Note: the PDK is modified. The flow below ran on ASAP7 with modified .lib files, in which the cells' delays, pin capacitances and power were randomly rescaled. The results are therefore not those of the original ASAP7. The other PDK files (.lef, .gds, wire RC) are unchanged.

--- config.mk ---
export PLATFORM = asap7
export DESIGN_NAME = ln_2to1_flat
export DESIGN_NICKNAME = d
export VERILOG_FILES = /design/src/rtl/ln_2to1_pkg.sv /design/src/rtl/ln_2to1_if.sv /design/src/rtl/ln_2to1_arb2.sv /design/src/rtl/ln_2to1.sv /design/src/flat_wrapper.sv
export SDC_FILE = /design/constraint.sdc
export NUM_CORES = 1
export LEC_CHECK = 0
export ABC_AREA = 1
export BC_NLDM_LIB_FILES = /design/modified/asap7sc7p5t_AO_RVT_FF_nldm_211120.lib /design/modified/asap7sc7p5t_INVBUF_RVT_FF_nldm_220122.lib /design/modified/asap7sc7p5t_OA_RVT_FF_nldm_211120.lib /design/modified/asap7sc7p5t_SIMPLE_RVT_FF_nldm_211120.lib /design/modified/asap7sc7p5t_SEQ_RVT_FF_nldm_220123.lib
export BUFFER_PORTS_ARGS = -buffer_cell BUFx2_ASAP7_75t_R
export CAP_MARGIN = 15
export CORE_MARGIN = 1.5
export CORE_UTILIZATION = 46
export CORNER = BC
export DETAILED_ROUTE_END_ITERATION = 8
export GPL_ROUTABILITY_DRIVEN = 0
export HOLD_SLACK_MARGIN = 5.0
export PLACE_DENSITY = 0.81
export SETUP_SLACK_MARGIN = 20.0
export SLEW_MARGIN = 20
export SYNTH_ARGS = -nofsm -noshare
export SYNTH_HDL_FRONTEND = slang
export SYNTH_SLANG_ARGS = --single-unit
export TNS_END_PERCENT = 100
--- constraint.sdc ---
# times in ps, capacitances in fF
create_clock -name i_clk -period 130 [get_ports i_clk]
set_input_delay 6.5 -clock i_clk [delete_from_list [all_inputs] [get_ports i_clk]]
set_output_delay 6.5 -clock i_clk [all_outputs]
set_load 0.5 [all_outputs]
--- src/rtl/ln_2to1_pkg.sv ---
// Shared constants for the 4-phase req/ack link blocks (ln_2to1, ln_1to2).
// Holds the default widths, ON/OFF levels and the common handshake state encoding.
package ln_2to1_pkg;

  localparam int ADDRESS_SIZE = 8;
  localparam int DATA_SIZE    = 8;

  localparam logic ON  = 1'b1;
  localparam logic OFF = 1'b0;

  // Encodings are fixed so the fork block ln_1to2 can decode the same values.
  typedef enum logic [1:0] {
    ST_IDLE = 2'd0,
    ST_OUT  = 2'd1,
    ST_SRC  = 2'd2
  } ln_state_e;

endpackage

--- src/rtl/ln_2to1_if.sv ---
// One 4-phase req/ack link carrying an {addr, dat} message.
// The master modport is the source end, the slave modport is the sink end.
interface ln_2to1_if import ln_2to1_pkg::*; #(
  parameter int ASZ = ADDRESS_SIZE,
  parameter int DSZ = DATA_SIZE
);

  logic [ASZ-1:0] addr;
  logic [DSZ-1:0] dat;
  logic           req;
  logic           ack;

  modport master (output addr, output dat, output req, input ack);
  modport slave  (input addr, input dat, input req, output ack);

endinterface

--- src/rtl/ln_2to1_arb2.sv ---
// ln_arb2: combinational 2-way grant for the link merger.
// LN_2TO1_RR_EN selects round-robin on ties (uses i_last); otherwise input 0 has fixed priority.
module ln_arb2 (
  input  logic i_req0,
  input  logic i_req1,
`ifdef LN_2TO1_RR_EN
  input  logic i_last,
`endif
  output logic o_sel,
  output logic o_valid
);

  always_comb begin
    o_valid = i_req0 | i_req1;
`ifdef LN_2TO1_RR_EN
    // On a tie the port that was not served last wins.
    o_sel = (i_req0 && i_req1) ? ~i_last : i_req1;
`else
    o_sel = ~i_req0 & i_req1;
`endif
  end

endmodule

--- src/rtl/ln_2to1.sv ---
// ln_2to1: merges two 4-phase req/ack links into one, forwarding one whole message at a time.
// Tie policy is set by LN_2TO1_RR_EN (round-robin when defined, input 0 priority otherwise).
//
// state   | meaning
// ST_IDLE | no transfer; grant a requesting input once downstream ack is low
// ST_OUT  | message presented downstream with o_req high, waiting for i_ack
// ST_SRC  | granted source acknowledged, waiting for its req to drop
module ln_2to1 import ln_2to1_pkg::*; #(
  parameter int ASZ = ADDRESS_SIZE,
  parameter int DSZ = DATA_SIZE
) (
  input  logic       i_clk,
  input  logic       i_rst_n,
  ln_2to1_if.slave   s_0,
  ln_2to1_if.slave   s_1,
  ln_2to1_if.master  m_o
);

  ln_state_e      state_q, state_d;
  logic [ASZ-1:0] addr_q, addr_d;
  logic [DSZ-1:0] dat_q, dat_d;
  logic           req_q, req_d;
  logic           ack0_q, ack0_d;
  logic           ack1_q, ack1_d;
  logic           sel_q, sel_d;
`ifdef LN_2TO1_RR_EN
  logic           last_q, last_d;
`endif

  logic arb_sel;
  logic arb_valid;
  logic sel_req;

  ln_arb2 u_arb (
    .i_req0  (s_0.req),
    .i_req1  (s_1.req),
`ifdef LN_2TO1_RR_EN
    .i_last  (last_q),
`endif
    .o_sel   (arb_sel),
    .o_valid (arb_valid)
  );

  assign sel_req = sel_q ? s_1.req : s_0.req;

  always_comb begin
    state_d = state_q;
    addr_d  = addr_q;
    dat_d   = dat_q;
    req_d   = req_q;
    ack0_d  = ack0_q;
    ack1_d  = ack1_q;
    sel_d   = sel_q;
`ifdef LN_2TO1_RR_EN
    last_d  = last_q;
`endif
    unique case (state_q)
      ST_IDLE: begin
        // A stale downstream ack keeps us idle until the sink returns to zero.
        if (arb_valid && (m_o.ack == OFF)) begin
          addr_d  = arb_sel ? s_1.addr : s_0.addr;
          dat_d   = arb_sel ? s_1.dat  : s_0.dat;
          req_d   = ON;
          sel_d   = arb_sel;
          state_d = ST_OUT;
        end
      end
      ST_OUT: begin
        if (m_o.ack == ON) begin
          req_d = OFF;
          if (sel_q) ack1_d = ON;
          else       ack0_d = ON;
`ifdef LN_2TO1_RR_EN
          last_d = sel_q;
`endif
          state_d = ST_SRC;
        end
      end
      ST_SRC: begin
        if (sel_req == OFF) begin
          ack0_d  = OFF;
          ack1_d  = OFF;
          state_d = ST_IDLE;
        end
      end
      default: begin
        req_d   = OFF;
        ack0_d  = OFF;
        ack1_d  = OFF;
        state_d = ST_IDLE;
      end
    endcase
  end

  always_ff @(posedge i_clk or negedge i_rst_n) begin
    if (!i_rst_n) begin
      state_q <= ST_IDLE;
      addr_q  <= '0;
      dat_q   <= '0;
      req_q   <= OFF;
      ack0_q  <= OFF;
      ack1_q  <= OFF;
      sel_q   <= 1'b0;
`ifdef LN_2TO1_RR_EN
      last_q  <= 1'b1;
`endif
    end else begin
      state_q <= state_d;
      addr_q  <= addr_d;
      dat_q   <= dat_d;
      req_q   <= req_d;
      ack0_q  <= ack0_d;
      ack1_q  <= ack1_d;
      sel_q   <= sel_d;
`ifdef LN_2TO1_RR_EN
      last_q  <= last_d;
`endif
    end
  end

  assign m_o.addr = addr_q;
  assign m_o.dat  = dat_q;
  assign m_o.req  = req_q;
  assign s_0.ack  = ack0_q;
  assign s_1.ack  = ack1_q;

  a_ack_excl: assert property (@(posedge i_clk) disable iff (!i_rst_n)
    !(ack0_q && ack1_q));
  a_req_vs_ack: assert property (@(posedge i_clk) disable iff (!i_rst_n)
    !(req_q && (ack0_q || ack1_q)));
  a_msg_hold: assert property (@(posedge i_clk) disable iff (!i_rst_n)
    (req_q && $past(req_q)) |-> $stable({addr_q, dat_q}));

endmodule
--- src/flat_wrapper.sv ---
// flat-port wrapper written by rule: the top's interface ports become plain ports
module ln_2to1_flat import ln_2to1_pkg::*;
#(
  parameter int ASZ = ADDRESS_SIZE,
  parameter int DSZ = DATA_SIZE
)
  (i_clk, i_rst_n, s_0_addr, s_0_dat, s_0_req, s_0_ack, s_1_addr, s_1_dat, s_1_req, s_1_ack, m_o_addr, m_o_dat, m_o_req, m_o_ack);
  ln_2to1_if #(.ASZ(ASZ), .DSZ(DSZ)) s_0_i ();
  ln_2to1_if #(.ASZ(ASZ), .DSZ(DSZ)) s_1_i ();
  ln_2to1_if #(.ASZ(ASZ), .DSZ(DSZ)) m_o_i ();
  input  logic i_clk;
  input  logic i_rst_n;
  input wire logic [$bits(s_0_i.addr)-1:0] s_0_addr;
  input wire logic [$bits(s_0_i.dat)-1:0] s_0_dat;
  input wire logic [$bits(s_0_i.req)-1:0] s_0_req;
  output wire logic [$bits(s_0_i.ack)-1:0] s_0_ack;
  input wire logic [$bits(s_1_i.addr)-1:0] s_1_addr;
  input wire logic [$bits(s_1_i.dat)-1:0] s_1_dat;
  input wire logic [$bits(s_1_i.req)-1:0] s_1_req;
  output wire logic [$bits(s_1_i.ack)-1:0] s_1_ack;
  output wire logic [$bits(m_o_i.addr)-1:0] m_o_addr;
  output wire logic [$bits(m_o_i.dat)-1:0] m_o_dat;
  output wire logic [$bits(m_o_i.req)-1:0] m_o_req;
  input wire logic [$bits(m_o_i.ack)-1:0] m_o_ack;
  assign s_0_i.addr = s_0_addr;
  assign s_0_i.dat = s_0_dat;
  assign s_0_i.req = s_0_req;
  assign s_0_ack = s_0_i.ack;
  assign s_1_i.addr = s_1_addr;
  assign s_1_i.dat = s_1_dat;
  assign s_1_i.req = s_1_req;
  assign s_1_ack = s_1_i.ack;
  assign m_o_addr = m_o_i.addr;
  assign m_o_dat = m_o_i.dat;
  assign m_o_req = m_o_i.req;
  assign m_o_i.ack = m_o_ack;
  ln_2to1 #(.ASZ(ASZ), .DSZ(DSZ)) u_core (.i_clk(i_clk), .i_rst_n(i_rst_n), .s_0(s_0_i), .s_1(s_1_i), .m_o(m_o_i));
endmodule
--- asap7_excerpts/config.mk ---
# From asap7/config.mk (excerpt)
# The design's config.mk overrides what is set with ?=.
export DONT_USE_CELLS          = *x1p*_ASAP7* *xp*_ASAP7*
export DONT_USE_CELLS          += SDF* ICG*
export IO_PLACER_H             ?= M4
export IO_PLACER_V             ?= M5
export MIN_ROUTING_LAYER       ?= M2
export MIN_CLK_ROUTING_LAYER   ?= M4
export MAX_ROUTING_LAYER       ?= M7
--- asap7_excerpts/tech.lef ---
# From asap7/lef/asap7_tech_1x_201209.lef (excerpt)
LAYER M1
  TYPE ROUTING ;
  DIRECTION VERTICAL ;
  PITCH 0.036 ;
  WIDTH 0.018 ;
END M1
LAYER M2
  TYPE ROUTING ;
  DIRECTION HORIZONTAL ;
  WIDTH 0.018 ;
  PITCH 0.045 0.036 ;
END M2
LAYER M3
  TYPE ROUTING ;
  DIRECTION VERTICAL ;
  PITCH 0.036 ;
  WIDTH 0.018 ;
END M3
LAYER M4
  TYPE ROUTING ;
  DIRECTION HORIZONTAL ;
  PITCH 0.048 ;
  WIDTH 0.024 ;
END M4
LAYER M5
  TYPE ROUTING ;
  DIRECTION VERTICAL ;
  PITCH 0.048 ;
  WIDTH 0.024 ;
END M5
LAYER M6
  TYPE ROUTING ;
  DIRECTION HORIZONTAL ;
  PITCH 0.064 ;
  WIDTH 0.032 ;
END M6
LAYER M7
  TYPE ROUTING ;
  DIRECTION VERTICAL ;
  PITCH 0.064 ;
  WIDTH 0.032 ;
  TYPE ROUTING ;
  DIRECTION VERTICAL ;
END M7
# From asap7/lef/asap7sc7p5t_28_R_1x_220121a.lef (excerpt)
SITE asap7sc7p5t
  CLASS CORE ;
  SIZE 0.054 BY 0.270 ;
END asap7sc7p5t
--- asap7_excerpts/setRC.tcl ---
# From asap7/setRC.tcl (excerpt)
# Resistance in kohm and capacitance in fF, per um of wire. Final timing uses extracted values instead.
set_layer_rc -layer M2 -resistance 4.62311E-02 -capacitance 1.84542E-01
set_layer_rc -layer M3 -resistance 3.63251E-02 -capacitance 1.53955E-01
set_layer_rc -layer M4 -resistance 2.03083E-02 -capacitance 1.89434E-01
set_layer_rc -layer M5 -resistance 1.93005E-02 -capacitance 1.71593E-01
set_layer_rc -layer M6 -resistance 1.18619E-02 -capacitance 1.76146E-01
set_layer_rc -layer M7 -resistance 1.25311E-02 -capacitance 1.47030E-01
set_wire_rc -signal -resistance 3.23151E-02 -capacitance 1.73323E-01
set_wire_rc -clock -resistance 5.13971E-02 -capacitance 1.44549E-01
--- asap7_excerpts/modified/cells.lib ---
/* modified .lib: these are not the original PDK's values */
/* Excerpt of the modified library that the flow read. It holds, for a selection of cell families,
   the type with the most instances after synthesis of the first run. Some cells of the worst setup
   path after synthesis of the first run are included. Delay tables are given for some arcs of that
   path, cut to the rows and columns near its slews and loads. Where several tables fit an arc's
   edges, the slowest sets its delay; tables that set no delay on this path are left out. Further
   tables are examples, with their first few index points only. All files have the units and
   conditions of the first. Everything else is left out. */
/* /design/modified/asap7sc7p5t_AO_RVT_FF_nldm_211120.lib (modified) */
library (asap7sc7p5t_AO_RVT_FF_nldm_211120) {
  delay_model : table_lookup;
  capacitive_load_unit (1,ff);
  leakage_power_unit : "1pW";
  time_unit : "1ps";
  voltage_unit : "1V";
  input_threshold_pct_fall : 50;
  input_threshold_pct_rise : 50;
  nom_voltage : 0.77;
  output_threshold_pct_fall : 50;
  output_threshold_pct_rise : 50;
  slew_lower_threshold_pct_fall : 10;
  slew_lower_threshold_pct_rise : 10;
  slew_upper_threshold_pct_fall : 90;
  slew_upper_threshold_pct_rise : 90;
  lu_table_template (delay_template_7x7_x1) {
    variable_1 : input_net_transition;
    variable_2 : total_output_net_capacitance;
  }
  power_lut_template (power_template_7x7_x1) {
    variable_1 : input_transition_time;
    variable_2 : total_output_net_capacitance;
  }
  cell (AOI21x1_ASAP7_75t_R) {
    area : 0.11664;
    leakage_power () {
      value : 78.3688;
    }
    pin (Y) {
      direction : output;
      function : "(!A1 * !B) + (!A2 * !B)";
      timing () {
        related_pin : "A1";
        timing_sense : negative_unate;
        timing_type : combinational;
        cell_fall (delay_template_7x7_x1) {
          index_1 ("20, 40");
          index_2 ("0.72, 1.44, 2.88");
          values ( \
            "8.63585, 10.5095, 13.6266", \
            "10.7976, 13.2618, 17.3835" \
          );
        }
      }
      timing () {
        related_pin : "B";
        timing_sense : negative_unate;
        timing_type : combinational;
        when : "(A1 * !A2)";
        cell_rise (delay_template_7x7_x1) {
          index_1 ("5, 10, 20, 40");
          index_2 ("0.36, 0.72");
          values ( \
            "5.92402, 6.81683", \
            "7.24503, 8.14013", \
            "9.10521, 10.2999", \
            "11.6482, 13.1873" \
          );
        }
      }
      internal_power () {
        related_pin : "B";
        when : "(!A1 * !A2)";
        rise_power (power_template_7x7_x1) {
          index_1 ("5, 10");
          index_2 ("0.36, 0.72, 1.44");
          values ( \
            "0.441728, 0.448232, 0.454991", \
            "0.434294, 0.437902, 0.444267" \
          );
        }
      }
    }
    pin (A1) {
      direction : input;
      capacitance : 0.892649;
      rise_capacitance : 0.880762;
      fall_capacitance : 0.892649;
    }
    pin (A2) {
      direction : input;
      capacitance : 0.784634;
      rise_capacitance : 0.783965;
      fall_capacitance : 0.784634;
    }
    pin (B) {
      direction : input;
      capacitance : 0.893966;
      rise_capacitance : 0.893966;
      fall_capacitance : 0.892174;
    }
  }
}
/* /design/modified/asap7sc7p5t_INVBUF_RVT_FF_nldm_220122.lib (modified) */
library (asap7sc7p5t_INVBUF_RVT_FF_nldm_211120) {
  lu_table_template (delay_template_7x7_x1) {
    variable_1 : input_net_transition;
    variable_2 : total_output_net_capacitance;
  }
  cell (BUFx2_ASAP7_75t_R) {
    area : 0.0729;
    leakage_power () {
      value : 46.9684;
    }
    pin (Y) {
      direction : output;
      function : "A";
      timing () {
        related_pin : "A";
        timing_sense : positive_unate;
        timing_type : combinational;
        cell_rise (delay_template_7x7_x1) {
          index_1 ("10, 20");
          index_2 ("5.76, 11.52");
          values ( \
            "24.5269, 33.682", \
            "27.7222, 36.8761" \
          );
        }
      }
    }
    pin (A) {
      direction : input;
      capacitance : 0.392389;
      rise_capacitance : 0.392389;
      fall_capacitance : 0.39216;
    }
  }
  cell (BUFx4f_ASAP7_75t_R) {
    area : 0.11664;
    pin (Y) {
      direction : output;
      function : "A";
      timing () {
        related_pin : "A";
        timing_sense : positive_unate;
        timing_type : combinational;
        cell_rise (delay_template_7x7_x1) {
          index_1 ("10, 20, 40");
          index_2 ("2.88, 5.76");
          values ( \
            "16.3734, 19.0818", \
            "19.4859, 22.2017", \
            "23.6451, 26.4496" \
          );
        }
      }
    }
    pin (A) {
      direction : input;
      capacitance : 0.741166;
      rise_capacitance : 0.741166;
      fall_capacitance : 0.740785;
    }
  }
  cell (INVx1_ASAP7_75t_R) {
    area : 0.04374;
    leakage_power () {
      value : 32.29;
    }
    pin (Y) {
      direction : output;
      function : "!A";
      timing () {
        related_pin : "A";
        timing_sense : negative_unate;
        timing_type : combinational;
        cell_rise (delay_template_7x7_x1) {
          index_1 ("5, 10");
          index_2 ("0.72, 1.44, 2.88");
          values ( \
            "4.73622, 6.5371, 10.0635", \
            "6.08402, 8.07062, 11.5811" \
          );
        }
      }
    }
    pin (A) {
      direction : input;
      capacitance : 0.587996;
      rise_capacitance : 0.587963;
      fall_capacitance : 0.587996;
    }
  }
}
/* /design/modified/asap7sc7p5t_OA_RVT_FF_nldm_211120.lib (modified) */
library (asap7sc7p5t_OA_RVT_FF_nldm_211120) {
  lu_table_template (delay_template_7x7_x1) {
    variable_1 : input_net_transition;
    variable_2 : total_output_net_capacitance;
  }
  power_lut_template (power_template_7x7_x1) {
    variable_1 : input_transition_time;
    variable_2 : total_output_net_capacitance;
  }
  cell (OAI21x1_ASAP7_75t_R) {
    area : 0.11664;
    leakage_power () {
      value : 95.2376;
    }
    pin (Y) {
      direction : output;
      function : "(!A1 * !A2) + (!B)";
      timing () {
        related_pin : "A1";
        timing_sense : negative_unate;
        timing_type : combinational;
        cell_rise (delay_template_7x7_x1) {
          index_1 ("5, 10");
          index_2 ("0.72, 1.44, 2.88");
          values ( \
            "7.6241, 9.54004, 13.247", \
            "9.12952, 11.0154, 14.7337" \
          );
        }
      }
      internal_power () {
        related_pin : "B";
        when : "(!A1 * A2)";
        rise_power (power_template_7x7_x1) {
          index_1 ("5, 10");
          index_2 ("0.72, 1.44");
          values ( \
            "0.434881, 0.44329", \
            "0.424807, 0.429881" \
          );
        }
      }
    }
    pin (A1) {
      direction : input;
      capacitance : 0.892231;
      rise_capacitance : 0.892231;
      fall_capacitance : 0.881942;
    }
    pin (A2) {
      direction : input;
      capacitance : 0.776822;
      rise_capacitance : 0.775879;
      fall_capacitance : 0.776822;
    }
    pin (B) {
      direction : input;
      capacitance : 0.992801;
      rise_capacitance : 0.992354;
      fall_capacitance : 0.992801;
    }
  }
}
/* /design/modified/asap7sc7p5t_SIMPLE_RVT_FF_nldm_211120.lib (modified) */
library (asap7sc7p5t_SIMPLE_RVT_FF_nldm_250407) {
  lu_table_template (delay_template_7x7) {
    variable_1 : input_net_transition;
    variable_2 : total_output_net_capacitance;
  }
  cell (AND2x2_ASAP7_75t_R) {
    area : 0.08748;
    cell_leakage_power : 98.7007;
    leakage_power () {
      value : 98.7007;
    }
    pin (Y) {
      direction : output;
      function : "(A * B)";
      timing () {
        related_pin : "B";
        timing_sense : positive_unate;
        timing_type : combinational;
        cell_rise (delay_template_7x7) {
          index_1 ("10, 20");
          index_2 ("2.88, 5.76, 11.52");
          values ( \
            "13.8809, 17.1296, 23.0732", \
            "15.8799, 19.1439, 25.0793" \
          );
        }
      }
    }
    pin (A) {
      direction : input;
      capacitance : 0.520285;
      rise_capacitance : 0.520285;
      fall_capacitance : 0.509897;
    }
    pin (B) {
      direction : input;
      capacitance : 0.53085;
      rise_capacitance : 0.530048;
      fall_capacitance : 0.53085;
    }
  }
  cell (NAND2x1_ASAP7_75t_R) {
    area : 0.08748;
    cell_leakage_power : 87.6274;
    leakage_power () {
      value : 87.6274;
    }
    pin (Y) {
      direction : output;
      function : "(!A) + (!B)";
      timing () {
        related_pin : "A";
        timing_sense : negative_unate;
        timing_type : combinational;
        cell_rise (delay_template_7x7) {
          index_1 ("5, 10, 20");
          index_2 ("0.72, 1.44");
          values ( \
            "6.7468, 8.48876", \
            "8.17276, 9.92513", \
            "10.696, 12.7811" \
          );
        }
      }
    }
    pin (A) {
      direction : input;
      capacitance : 0.755286;
      rise_capacitance : 0.755286;
      fall_capacitance : 0.731717;
    }
    pin (B) {
      direction : input;
      capacitance : 0.756385;
      rise_capacitance : 0.755258;
      fall_capacitance : 0.756385;
    }
  }
  cell (TIEHIx1_ASAP7_75t_R) {
    area : 0.04374;
    cell_leakage_power : 0.873494;
    leakage_power () {
      value : 0.873494;
    }
    pin (H) {
      direction : output;
      function : "1";
    }
  }
}
/* /design/modified/asap7sc7p5t_SEQ_RVT_FF_nldm_220123.lib (modified) */
library (asap7sc7p5t_SEQ_RVT_FF_nldm_220123) {
  lu_table_template (delay_template_7x7) {
    variable_1 : input_net_transition;
    variable_2 : total_output_net_capacitance;
  }
  power_lut_template (passive_power_template_7x1) {
    variable_1 : input_transition_time;
  }
  cell (DFFASRHQNx1_ASAP7_75t_R) {
    area : 0.37908;
    leakage_power () {
      value : 144.91;
    }
    pin (QN) {
      direction : output;
      function : "IQN";
      timing () {
        related_pin : "CLK";
        timing_sense : non_unate;
        timing_type : rising_edge;
        cell_rise (delay_template_7x7) {
          index_1 ("5, 10, 20");
          index_2 ("0.72, 1.44, 2.88");
          values ( \
            "37.3133, 40.8806, 46.7685", \
            "38.8436, 42.421, 48.3117", \
            "41.5785, 45.1563, 51.0465" \
          );
        }
      }
    }
    pin (CLK) {
      direction : input;
      capacitance : 0.362269;
      rise_capacitance : 0.362269;
      fall_capacitance : 0.36213;
      internal_power () {
        when : "(!D * !RESETN * !SETN * !QN)";
        rise_power (passive_power_template_7x1) {
          index_1 ("5, 10, 20");
          values ( \
            "0.49506, 0.487897, 0.480959" \
          );
        }
      }
    }
    pin (D) {
      direction : input;
      capacitance : 0.448869;
      rise_capacitance : 0.448869;
      fall_capacitance : 0.446768;
    }
    pin (RESETN) {
      direction : input;
      capacitance : 0.578094;
      rise_capacitance : 0.578094;
      fall_capacitance : 0.576218;
    }
    pin (SETN) {
      direction : input;
      capacitance : 0.838411;
      rise_capacitance : 0.836719;
      fall_capacitance : 0.838411;
    }
    ff (IQN,IQNN) {
      clear : "!SETN";
      clocked_on : "CLK";
      next_state : "!D";
      preset : "!RESETN";
    }
  }
}
(results with the modified .lib)
# Use of the excerpt's cells after synthesis of the first run
[synth_cells_by_type] lib_cell="AOI21x1" count=34 area_um2=3.966
[synth_cells_by_type] lib_cell="INVx1" count=24 area_um2=1.050
[synth_cells_by_type] lib_cell="DFFASRHQNx1" count=22 area_um2=8.340
[synth_cells_by_type] lib_cell="OAI21x1" count=20 area_um2=2.333
[synth_cells_by_type] lib_cell="NAND2x1" count=13 area_um2=1.137
[synth_cells_by_type] lib_cell="BUFx2" count=4 area_um2=0.292
[synth_cells_by_type] lib_cell="AND2x2" count=2 area_um2=0.175
[synth_cells_by_type] lib_cell="BUFx4f" count=1 area_um2=0.117
[synth_cells_by_type] lib_cell="TIEHIx1" count=1 area_um2=0.044
[synth_cells_by_type] lib_cell="types not in the excerpt (8)" count=27 area_um2=2.785
[synth_cells_by_type] lib_cell="total" count=148 area_um2=20.237

# Cell delays on the worst setup path before layout of the first run
# No wires, ideal clock.
[synth_launch] path_kind="flip-flop to flip-flop" launch_clock_arrival_ps=0.0
[synth_path_arcs] lib_cell="DFFASRHQNx1" pins="CLK to QN" edges="rise to rise" in_slew_ps=0.0 fanout=1 load_cap_fF=0.74 arc_delay_ps=35.9 t_out_ps=35.9
[synth_path_arcs] lib_cell="BUFx4f" pins="A to Y" edges="rise to rise" in_slew_ps=13.7 fanout=7 load_cap_fF=5.22 arc_delay_ps=19.7 t_out_ps=55.6
[synth_path_arcs] lib_cell="AND2x2" pins="B to Y" edges="rise to rise" in_slew_ps=13.1 fanout=8 load_cap_fF=7.15 arc_delay_ps=19.2 t_out_ps=74.8
[synth_path_arcs] lib_cell="BUFx2" pins="A to Y" edges="rise to rise" in_slew_ps=18.9 fanout=10 load_cap_fF=8.81 arc_delay_ps=32.2 t_out_ps=107.0
[synth_path_arcs] lib_cell="AOI21x1" pins="A1 to Y" edges="rise to fall" in_slew_ps=34.2 fanout=1 load_cap_fF=0.89 arc_delay_ps=10.7 t_out_ps=117.7
[synth_path_arcs] lib_cell="AOI21x1" pins="B to Y" edges="fall to rise" in_slew_ps=12.9 fanout=1 load_cap_fF=0.45 arc_delay_ps=8.0 t_out_ps=125.8
[synth_path_end] t_arrival_ps=125.8 required_ps=115.0 setup_slack_ps=-10.8

(results with the modified .lib)
==> results of run 1 <==
[registers in the layout, summed over array words and instances, names as in the netlist]
| register | flops |
|---|---|
| u_core.sel_q | 1 |
| u_core.m_o.dat | 8 |
| u_core.state_q | 2 |
| u_core.m_o.addr | 8 |
| u_core.s_0.ack | 1 |
| u_core.s_1.ack | 1 |
| u_core.m_o.req | 1 |
[path summary, 6_finish.rpt]
path / end / slack (ps) / depth (start not counted)
setup / recovery: u_core.s_0.ack / 10 / 6
hold / removal: u_core.s_1.ack / 7 / 6
setup reg to reg: u_core.s_0.ack / 10 / 6
hold reg to reg: u_core.m_o.dat[2] / 43 / 3
max in group asynchronous: u_core.m_o.addr[7] / 100 / 4
min in group asynchronous: u_core.s_1.ack / 11 / 4
[critical path: stages, from the launching register on]
cell and delay [ps]:
DFFASRHQNx1 49, BUFx6f 21, AND2x4 11, NAND2x1 5, INVx1 8, NAND2x1 7, NAND2x1 8
[metrics by stage]
stage / hold slack, ps / cells
finish: 7.052 / 376
CTS: 5.752 / 363
detailed placement: 18.17 / 270
floorplan: -10.57 / 169
global placement: 17.61 / 270
global route: 6.602 / 376
[metal layers]
layer  global-route usage (%)  vias to the layer above  wire length [um]
M1                          -                      818                 -
M2                      13.85                     1090               190
M3                      17.58                      131               323
M4                      2.973                       28                68
M5                      3.039                        0                32
M6                          0                        0                 0
M7                          0                        -                 0
[cells in the mapped netlist, drive strengths merged]
cell,count,area [um2]
AND2,2,0.1750
DFFASRHQN,22,8.340
TIEHI,1,0.04374
BUF,8,0.9040
INV,27,1.312
AOI21,34,3.966
OAI21,20,2.333
NAND3,1,0.1604
NAND2,15,1.429
AO21,18,1.575
[power groups by stage]
| stage | logic, uW | registers (uW) | clock network, uW |
|---|---|---|---|
| global route | 1120 | 692 | 108 |
| floorplan | 511 | 695 | 0 |
| global placement | 680 | 697 | 0 |
| CTS | 951 | 686 | 101 |
| detailed placement | 687 | 699 | 0 |
| finish | 1070 | 688 | 99.2 |
[timing repair]
item	CTS	global route
gates resized for setup	22	3
gates cloned	0	1
hold buffers	70	0
setup buffers	19	12
endpoints found under the hold margin	44	0
setup endpoints to repair	39	41
pin swaps	3	6
[layout make-up]
| cell class | instances | area share [%] |
|---|---|---|
| Clock inverter | 1 | 0.2071 |
| Inverter | 27 | 3.770 |
| Clock buffer | 3 | 0.6214 |
| Sequential cell | 22 | 23.70 |
| Multi-Input combinational cell | 90 | 27.88 |
| Timing Repair inverter | 1 | 0.2486 |
| Tap cell | 48 | 3.977 |
| Tie cell | 22 | 2.734 |
| Timing Repair Buffer | 162 | 36.87 |
[cells by family (layout without fill, tap and decap cells)]
group                  count (synthesis)  in the layout
and+or+nand+nor                       18             18
other                                  1             22
DFF                                   22             22
AOI/OAI and AO/OA                     72             72
buffers and inverters                 35            194
==> results.json, run 1 <==
{
  "outcome": "finished clean",
  "synth_compound_area_share_pct": 38.90,
  "timing.rr.start": "u_core.state_q[1]",
  "hp-start": "m_o_ack",
  "drt-total-wl_um": 615,
  "fin_worst_skew_ps": 3.564,
  "grt_max_degree": 23,
  "netlist-cell-type-count": 17,
  "worst_slew_pin_slew_ps": 66.94,
  "timing.final.max_slew_violations": 0,
  "finalSetupViolations": 0,
  "cts_tree": "done",
  "finalCritPeriodShare_pct": 91.97,
  "endpoint_kind": "register",
  "wl_per_cell_um": 1.636,
  "power.density_nw_per_um2": 52740,
  "synth_fa_ha_area_share_pct": 0,
  "gr-total-overflow": 0,
  "drtIter0Drc": 24,
  "fmax_mhz": 8364,
  "gr-usage-all-layers_pct": 7.758,
  "critPathRequiredTime_ps": 159,
  "coreArea_um2": 42.69,
  "syn_avg_cell_area_um2": 0.1367,
  "synth_seq_cells": 22,
  "drive_above_1_share_pct": 53.66,
  "start_util_pct": 47.40,
  "fp-row-count": 24,
  "grt_pass1_vias": 2005,
  "diodes": 0,
  "synth-simple-area-share_pct": 8.718,
  "htreeDepth": 1,
  "final_antenna_net_count": 0,
  "fillers": 162,
  "mostFrequentLayoutCell": "BUFx2",
  "crit_fanout": 6,
  "p_comb_share_pct": 57.6,
  "dp_slack_ps": 11.54,
  "layout_common_cells": "109 x BUFx2, 52 x BUFx3, 34 x AOI21x1, 23 x INVx1",
  "finalHoldViolCount": 0,
  "nets": 366,
  "vias": 2067,
  "path_class": "register to register",
  "synthCells": 148,
  "startpoint": "u_core.state_q[1]",
  "hpwl_um": 353.3,
  "pwr-share-seq_pct": 37.1,
  "first_pass_iters": 4,
  "hold_path.class": "input port to register",
  "dieArea_um2": 92.78,
  "path_clk_slew_ps": 28,
  "drc": 0,
  "cts.sinks": 22,
  "setup_ws_ps": 10.43,
  "clkLatencyLatePin_ps": 39,
  "peakVddDrop_v": 0.01195,
  "viasPerCell": 5.497,
  "ios": 56,
  "multi_input_area_um2": 9.812,
  "p_int_uw": 1327,
  "syn_to_final_growth_pct": 73.92,
  "arrival_ps": 149,
  "final_cell_area_um2": 35.20,
  "fin_util_pct": 82.45,
  "cts_buffer_depth": 2,
  "finalSetupTns_ps": 0,
  "post-route-min-period_ps": 119.6,
  "grt_pass1_wl_um": 890,
  "synthXorXnorAreaFrac_pct": 0,
  "placed_cell_area_um2": 26.30,
  "p_sw_uw": 529.6,
  "port_buffers": 55,
  "cts_buffers": 3,
  "rsz0062_at_grt": "true",
  "synth_comb_area_leader": "compound AO/OA/AOI/OAI gates",
  "totalPowerFinal_uw": 1856,
  "yosysWarnings": 1,
  "fp.dieH_um": 9.632,
  "swShare_pct": 28.53,
  "slew_headroom_pct": 79.08,
  "crit_path_start_kind": "register",
  "synth_area_um2": 20.24,
  "die-width_um": 9.632,
  "p_clk_share_pct": 5.3,
  "power_leakage_uw": 0.01342,
  "cts-root-buf": "BUFx2",
  "regArea_um2": 8.340,
  "synth_seq_area_share_pct": 41.21,
  "drv_cap": 0
}
No activity file was read; power rests on OpenSTA's default activity.
==> run 2: changes to the inputs <==
--- a/config.mk
+++ b/config.mk
@@ -5,12 +5,11 @@
 export SDC_FILE = /design/constraint.sdc
 export NUM_CORES = 1
 export LEC_CHECK = 0
-export ABC_AREA = 1
 export BC_NLDM_LIB_FILES = /design/modified/asap7sc7p5t_AO_RVT_FF_nldm_211120.lib /design/modified/asap7sc7p5t_INVBUF_RVT_FF_nldm_220122.lib /design/modified/asap7sc7p5t_OA_RVT_FF_nldm_211120.lib /design/modified/asap7sc7p5t_SIMPLE_RVT_FF_nldm_211120.lib /design/modified/asap7sc7p5t_SEQ_RVT_FF_nldm_220123.lib
 export BUFFER_PORTS_ARGS = -buffer_cell BUFx2_ASAP7_75t_R
 export CAP_MARGIN = 15
 export CORE_MARGIN = 1.5
-export CORE_UTILIZATION = 46
+export CORE_UTILIZATION = 45
 export CORNER = BC
 export DETAILED_ROUTE_END_ITERATION = 8
 export GPL_ROUTABILITY_DRIVEN = 0
(results with the modified .lib)
==> run 2 against run 1 <==
  * The flow now finishes with violations (negative setup slack)
  * Maximum frequency is 20% lower
  * Sequential share of layout area is 3.2 points higher
  * Synthesized cell count is 8.1% lower
  * Core utilization is 3.5 points lower
  * Clock skew is 0.90 ps lower
  * Flip-flop and latch count stayed put
  * Critical path depth is 1 lower
  * Combinational power is 50% lower
  * Critical path type unchanged
  * Critical endpoint is now u_core.m_o.addr[5]
==> results.json, run 2 <==
{
  "finalCritPeriodShare_pct": 114.6,
  "whs_ps": 11.86,
  "viasPerCell": 5.335,
  "global_route.peak_usage_layer": "M3",
  "dp_slack_ps": -13.98,
  "ff2ff_path_depth": 5,
  "grt_pass1_vias": 1806,
  "drive_above_1_share_pct": 56.60,
  "vias": 1782,
  "power.density_nw_per_um2": 38160,
  "cpPeakStageDelay_ps": 49,
  "cpMaxStageDelayCell": "DFFASRHQNx1",
  "path_class": "register to register",
  "fp.dieH_um": 9.353,
  "htreeDepth": 1,
  "crit_chain": "INVx2, OR4x1, BUFx6f, NAND2x1, OA21x2",
  "nets": 326,
  "crit_fanout": 19,
  "dieArea_um2": 87.48,
  "syn_avg_cell_area_um2": 0.1336,
  "slew_headroom_pct": 79.62,
  "grt_max_degree": 23,
  "worst_slew_pin_slew_ps": 65.22,
  "gr-total-overflow": 0,
  "violations": "negative setup slack",
  "fillers": 199,
  "port_buffers": 55,
  "cts_buffers": 3,
  "grtUsagem4_pct": 2.748,
  "cts_buffer_depth": 2,
  "fp-row-count": 23,
  "cts_tree": "done",
  "path_clk_slew_ps": 28,
  "first_pass_iters": 2,
  "timing.final.max_slew_violations": 0,
  "rsz0062_at_grt": "true",
  "crit_path_start_kind": "register",
  "gr-usage-all-layers_pct": 6.668,
  "cts.sinks": 22,
  "fmax_mhz": 6713,
  "final_cell_area_um2": 30.97,
  "start_util_pct": 46.30,
  "arrival_ps": 176,
  "synth.top_cell.area_share_pct": 45.91,
  "ff2ff_setup_slack_ps": -19,
  "setup_ws_ps": -18.96,
  "power_leakage_uw": 0.01281,
  "netlist-cell-type-count": 16,
  "regArea_um2": 8.340,
  "clkLatencyLatePin_ps": 38,
  "cts-root-buf": "BUFx2",
  "synth_area_leaders": "DFFASRHQNx1 46%, OA21x2 10%, AND3x1 9.1%, AO21x1 9.1%, NAND2x1 8.7%",
  "cpLargestDelayFamily": "flip-flops",
  "outcome": "finished with violations",
  "timing.rr.start": "u_core.state_q[1]",
  "critPathRequiredTime_ps": 157,
  "peakVddDrop_v": 0.01138,
  "finalSetupTns_ps": -309.2,
  "finalSetupViolations": 18,
  "synth_area_um2": 18.17,
  "diodes": 0,
  "use_m2_pct": 12.27,
  "m3_usage_pct": 14.19,
  "hold_depth": 5,
  "mostFrequentLayoutCell": "BUFx2",
  "finalHoldViolCount": 0,
  "multi_input_area_um2": 7.829,
  "postSynth.asyncResetShare_pct": 100.0,
  "timing.critical_path.buf_inv": 2,
  "wl_per_cell_um": 1.428,
  "fin_worst_skew_ps": 2.663,
  "startpoint": "u_core.state_q[1]",
  "yosys.area.top_type": "DFFASRHQNx1",
  "placed_cell_area_um2": 25.05,
  "drtIter0Drc": 43,
  "syn_to_final_growth_pct": 70.46,
  "r2r-end": "u_core.m_o.addr[5]",
  "grt_pass1_wl_um": 766,
  "synth.most_common_cell": "INVx1",
  "post-route-min-period_ps": 149.0,
  "hp-start": "s_1_dat[0]",
  "min_delay_worst_endpoint": "u_core.m_o.dat[0]",
  "drt-total-wl_um": 477,
  "yosysWarnings": 1,
  "layout_common_cells": "78 x BUFx2, 52 x BUFx3, 22 x INVx1, 22 x DFFASRHQNx1, 22 x TIEHIx1",
  "synth_seq_area_share_pct": 45.91,
  "drc": 0,
  "coreArea_um2": 39.23,
  "die-width_um": 9.353,
  "final_antenna_net_count": 0,
  "endpoint_kind": "register",
  "ios": 56,
  "hold_path.class": "input port to register",
  "totalPowerFinal_uw": 1182,
  "synth_seq_cells": 22,
  "synth-main-ff-cell": "DFFASRHQNx1",
  "ys_top_cells_by_count": "23 x INVx1, 22 x DFFASRHQNx1, 19 x AND3x1, 19 x AO21x1",
  "drv_cap": 0,
  "hpwl_um": 330.4,
  "synthCells": 136
}
## run 2: changes by cell type after synthesis, sizes merged
cell    before  now
AND3         0   19
AO21        18   19
AOI21       34    0
AOI211       0    1
INV         27   23
NAND2       15   18
NAND3        1    0
NOR2         0    1
OA21         0   18
OA22         0    1
OAI21       20    2
OR4          0    1
## run 2: power by group
| part | total (uW) | switching (uW) | leakage, uW | internal, uW |
|---|---|---|---|---|
| Clock | 100 | 65.0 | 0.000119 | 35.1 |
| Combinational | 539 | 158 | 0.0107 | 381 |
| Sequential | 542 | 36.9 | 0.00200 | 505 |
## run 2: cell families after synthesis
family,after synthesis,share of synthesized area [%]
other,1,0.2408
buffers and inverters,31,11.40
DFF,22,45.91
and+or+nand+nor,41,20.14
AOI/OAI and AO/OA,41,22.31
## run 2: routing by layer
metal | wire length [um] | vias up
M1 | - | 721
M2 | 149 | 906
M3 | 243 | 121
M4 | 48 | 34
M5 | 37 | 0
M6 | 0 | 0
M7 | 0 | -
## run 2: what timing repair did
item / in CTS / in global routing
gates resized for setup: 21 / 1
pin swaps: 3 / 1
endpoints found under the setup margin: 40 / 41
setup buffers: 21 / 5
hold buffers: 39 / 0
endpoints found under the hold margin: 40 / 0
## run 2: cell type report
cell class,instances,area share [%]
Clock buffer,3,0.7062
Clock inverter,1,0.2354
Inverter,23,3.296
Multi-Input combinational cell,82,25.28
Sequential cell,22,26.93
Tap cell,46,4.331
Tie cell,22,3.107
Timing Repair Buffer,135,36.11
## run 2: worst max path at each step
stage	end	slack, ps	cells after the start
2_1_floorplan	u_core.m_o.addr[3]	-26	6
3_3_place_gp	u_core.m_o.dat[5]	-12	5
3_5_place_dp	u_core.m_o.dat[2]	-14	5
5_1_grt	u_core.m_o.dat[2]	-22	5
4_1_cts	u_core.m_o.dat[2]	-18	5
6_report	u_core.m_o.addr[5]	-19	5
## run 2: metrics by stage
stage                     cells  util (%)
after floorplan             157         -
after global placement      265     63.84
after detailed placement    265     63.84
after CTS                   329     77.52
after global routing        334     78.93
final                       334     78.93
## run 2: worst register-to-register path: stages (launching register included)
cell and delay [ps]:
DFFASRHQNx1 49, INVx2 6, OR4x1 32, BUFx6f 24, NAND2x1 10, OA21x2 16
==> run 3: changes to the inputs <==
--- a/config.mk
+++ b/config.mk
@@ -8,7 +8,8 @@
 export BC_NLDM_LIB_FILES = /design/modified/asap7sc7p5t_AO_RVT_FF_nldm_211120.lib /design/modified/asap7sc7p5t_INVBUF_RVT_FF_nldm_220122.lib /design/modified/asap7sc7p5t_OA_RVT_FF_nldm_211120.lib /design/modified/asap7sc7p5t_SIMPLE_RVT_FF_nldm_211120.lib /design/modified/asap7sc7p5t_SEQ_RVT_FF_nldm_220123.lib
 export BUFFER_PORTS_ARGS = -buffer_cell BUFx2_ASAP7_75t_R
 export CAP_MARGIN = 15
-export CORE_MARGIN = 1.5
+export CORE_ASPECT_RATIO = 0.5
+export CORE_MARGIN = 3
 export CORE_UTILIZATION = 45
 export CORNER = BC
 export DETAILED_ROUTE_END_ITERATION = 8
(results with the modified .lib)
==> run 3 against run 2 <==
  * The flow still finishes with violations (negative setup slack)
  * Via count up 8.1%
  * Global-route usage down 2.3 points
  * Final cell count down 3.6%
  * Sequential power about the same
  * Worst hold slack worse by 0.86 ps
  * Clock-buffer cell count up 1
  * Critical path depth unchanged
  * Clock power up 10%
  * Core utilization up 7.0 points
==> results.json, run 3 (synthesis gave the netlist of run 2 again) <==
{
  "worst_slew_pin_slew_ps": 67.59,
  "finalHoldViolCount": 0,
  "finalCritPeriodShare_pct": 120.2,
  "drive_above_1_share_pct": 57.53,
  "coreArea_um2": 36.09,
  "cts-root-buf": "BUFx2",
  "cts_buffer_depth": 2,
  "path_clk_slew_ps": 28,
  "grt_pass1_vias": 1750,
  "rsz0062_at_grt": "true",
  "syn_to_final_growth_pct": 70.78,
  "slew_headroom_pct": 78.88,
  "cts.sinks": 22,
  "outcome": "finished with violations",
  "setup_ws_ps": -26.23,
  "port_buffers": 55,
  "layout_common_cells": "76 x BUFx2, 57 x BUFx3, 22 x DFFASRHQNx1, 22 x TIEHIx1, 21 x INVx1",
  "fp-row-count": 15,
  "arrival_ps": 182,
  "fin_worst_skew_ps": 2.809,
  "gr-usage-all-layers_pct": 4.352,
  "wl_per_cell_um": 2.177,
  "whs_ps": 11.00,
  "violations": "negative setup slack",
  "die-width_um": 14.99,
  "cts_buffers": 3,
  "mostFrequentLayoutCell": "BUFx2",
  "dr_wl_m3_um": 350,
  "crit_path_start_kind": "register",
  "finalSetupTns_ps": -390.0,
  "hold_path.class": "input port to register",
  "drtIter0Drc": 20,
  "timing.final.max_slew_violations": 0,
  "htreeDepth": 1,
  "dr_wl_m4_um": 109,
  "hpwl_um": 424.6,
  "drv_cap": 0,
  "post-route-min-period_ps": 156.2,
  "finalSetupViolations": 18,
  "nets": 330,
  "crit_fanout": 12,
  "start_util_pct": 50.34,
  "fp.dieH_um": 10.49,
  "power_leakage_uw": 0.01313,
  "gr-total-overflow": 0,
  "vias": 1926,
  "cts_tree": "done",
  "dieArea_um2": 157.2,
  "ios": 56,
  "grt_pass1_wl_um": 878,
  "diodes": 0,
  "endpoint_kind": "register",
  "fmax_mhz": 6401,
  "critPathRequiredTime_ps": 156,
  "final_antenna_net_count": 0,
  "first_pass_iters": 2,
  "grt_max_degree": 24,
  "drc": 0,
  "power.density_nw_per_um2": 40160,
  "path_class": "register to register",
  "viasPerCell": 5.981,
  "peakVddDrop_v": 0.01208,
  "wl_m2_um": 175,
  "clkLatencyLatePin_ps": 38,
  "drt-total-wl_um": 701
}
## run 3: cell type report
class | count | area (um2)
fillers | 132 | 5.059
repair buffers | 139 | 11.59
inverters | 23 | 1.035
tie cells | 22 | 0.9623
flip-flops and latches | 22 | 8.340
clock buffers | 4 | 0.3353
multi-input cells | 82 | 7.888
well taps | 30 | 0.8748
## run 3: critical path, stage by stage (launching register included)
cell and delay (ps):
DFFASRHQNx1 50, INVx2 7, OR4x1 35, BUFx6f 24, NAND2x1 9, OA21x2 16
## run 3: what timing repair did
item	4_1_cts	5_1_grt
hold buffers	38	0
setup buffers	22	8
hold endpoints to repair	40	0
gates resized for setup	20	12
cloned	0	2
endpoints found under the setup margin	40	41
pin swaps	3	3
## run 3: worst paths after layout
path	startpoint	to	slack, ps	depth (start not counted)
setup / recovery	u_core.state_q[1]	u_core.m_o.addr[0]	-26	5
hold / removal	s_1_addr[6]	u_core.m_o.addr[6]	11	5
setup reg to reg	u_core.state_q[1]	u_core.m_o.addr[0]	-26	5
hold reg to reg	u_core.m_o.dat[7]	u_core.m_o.dat[7]	59	3
max in group asynchronous	i_rst_n	u_core.m_o.dat[1]	99	4
min in group asynchronous	i_rst_n	u_core.s_1.ack	15	4
## run 3: power breakdown
part / total (uW) / internal, uW / switching (uW)
clock: 110 / 47.2 / 62.6
sequential: 544 / 505 / 38.8
combinational: 592 / 410 / 182
## run 3: per-stage QoR
step,cells,worst slack (ps),cell area [um2],power (uW),utilization (%)
finish,322,-26.23,31.03,1246,85.98
global route,322,-27.90,31.03,1282,85.98
CTS,312,-17.84,29.77,1185,82.51
detailed placement,248,-14.66,24.38,924.0,67.56
global placement,248,-11.78,24.38,916.1,67.56
floorplan,157,-26.25,19.10,788.5,-
## run 3: routing by layer
layer  global-route usage (%)  vias to the layer above  part of all wire, %
M7                          0                        -                    0
M6                          0                        0                    0
M5                      3.262                        0                  9.1
M4                      2.519                       48                   16
M3                      8.789                      179                   50
M2                      6.886                      970                   25
M1                          -                      729                    -
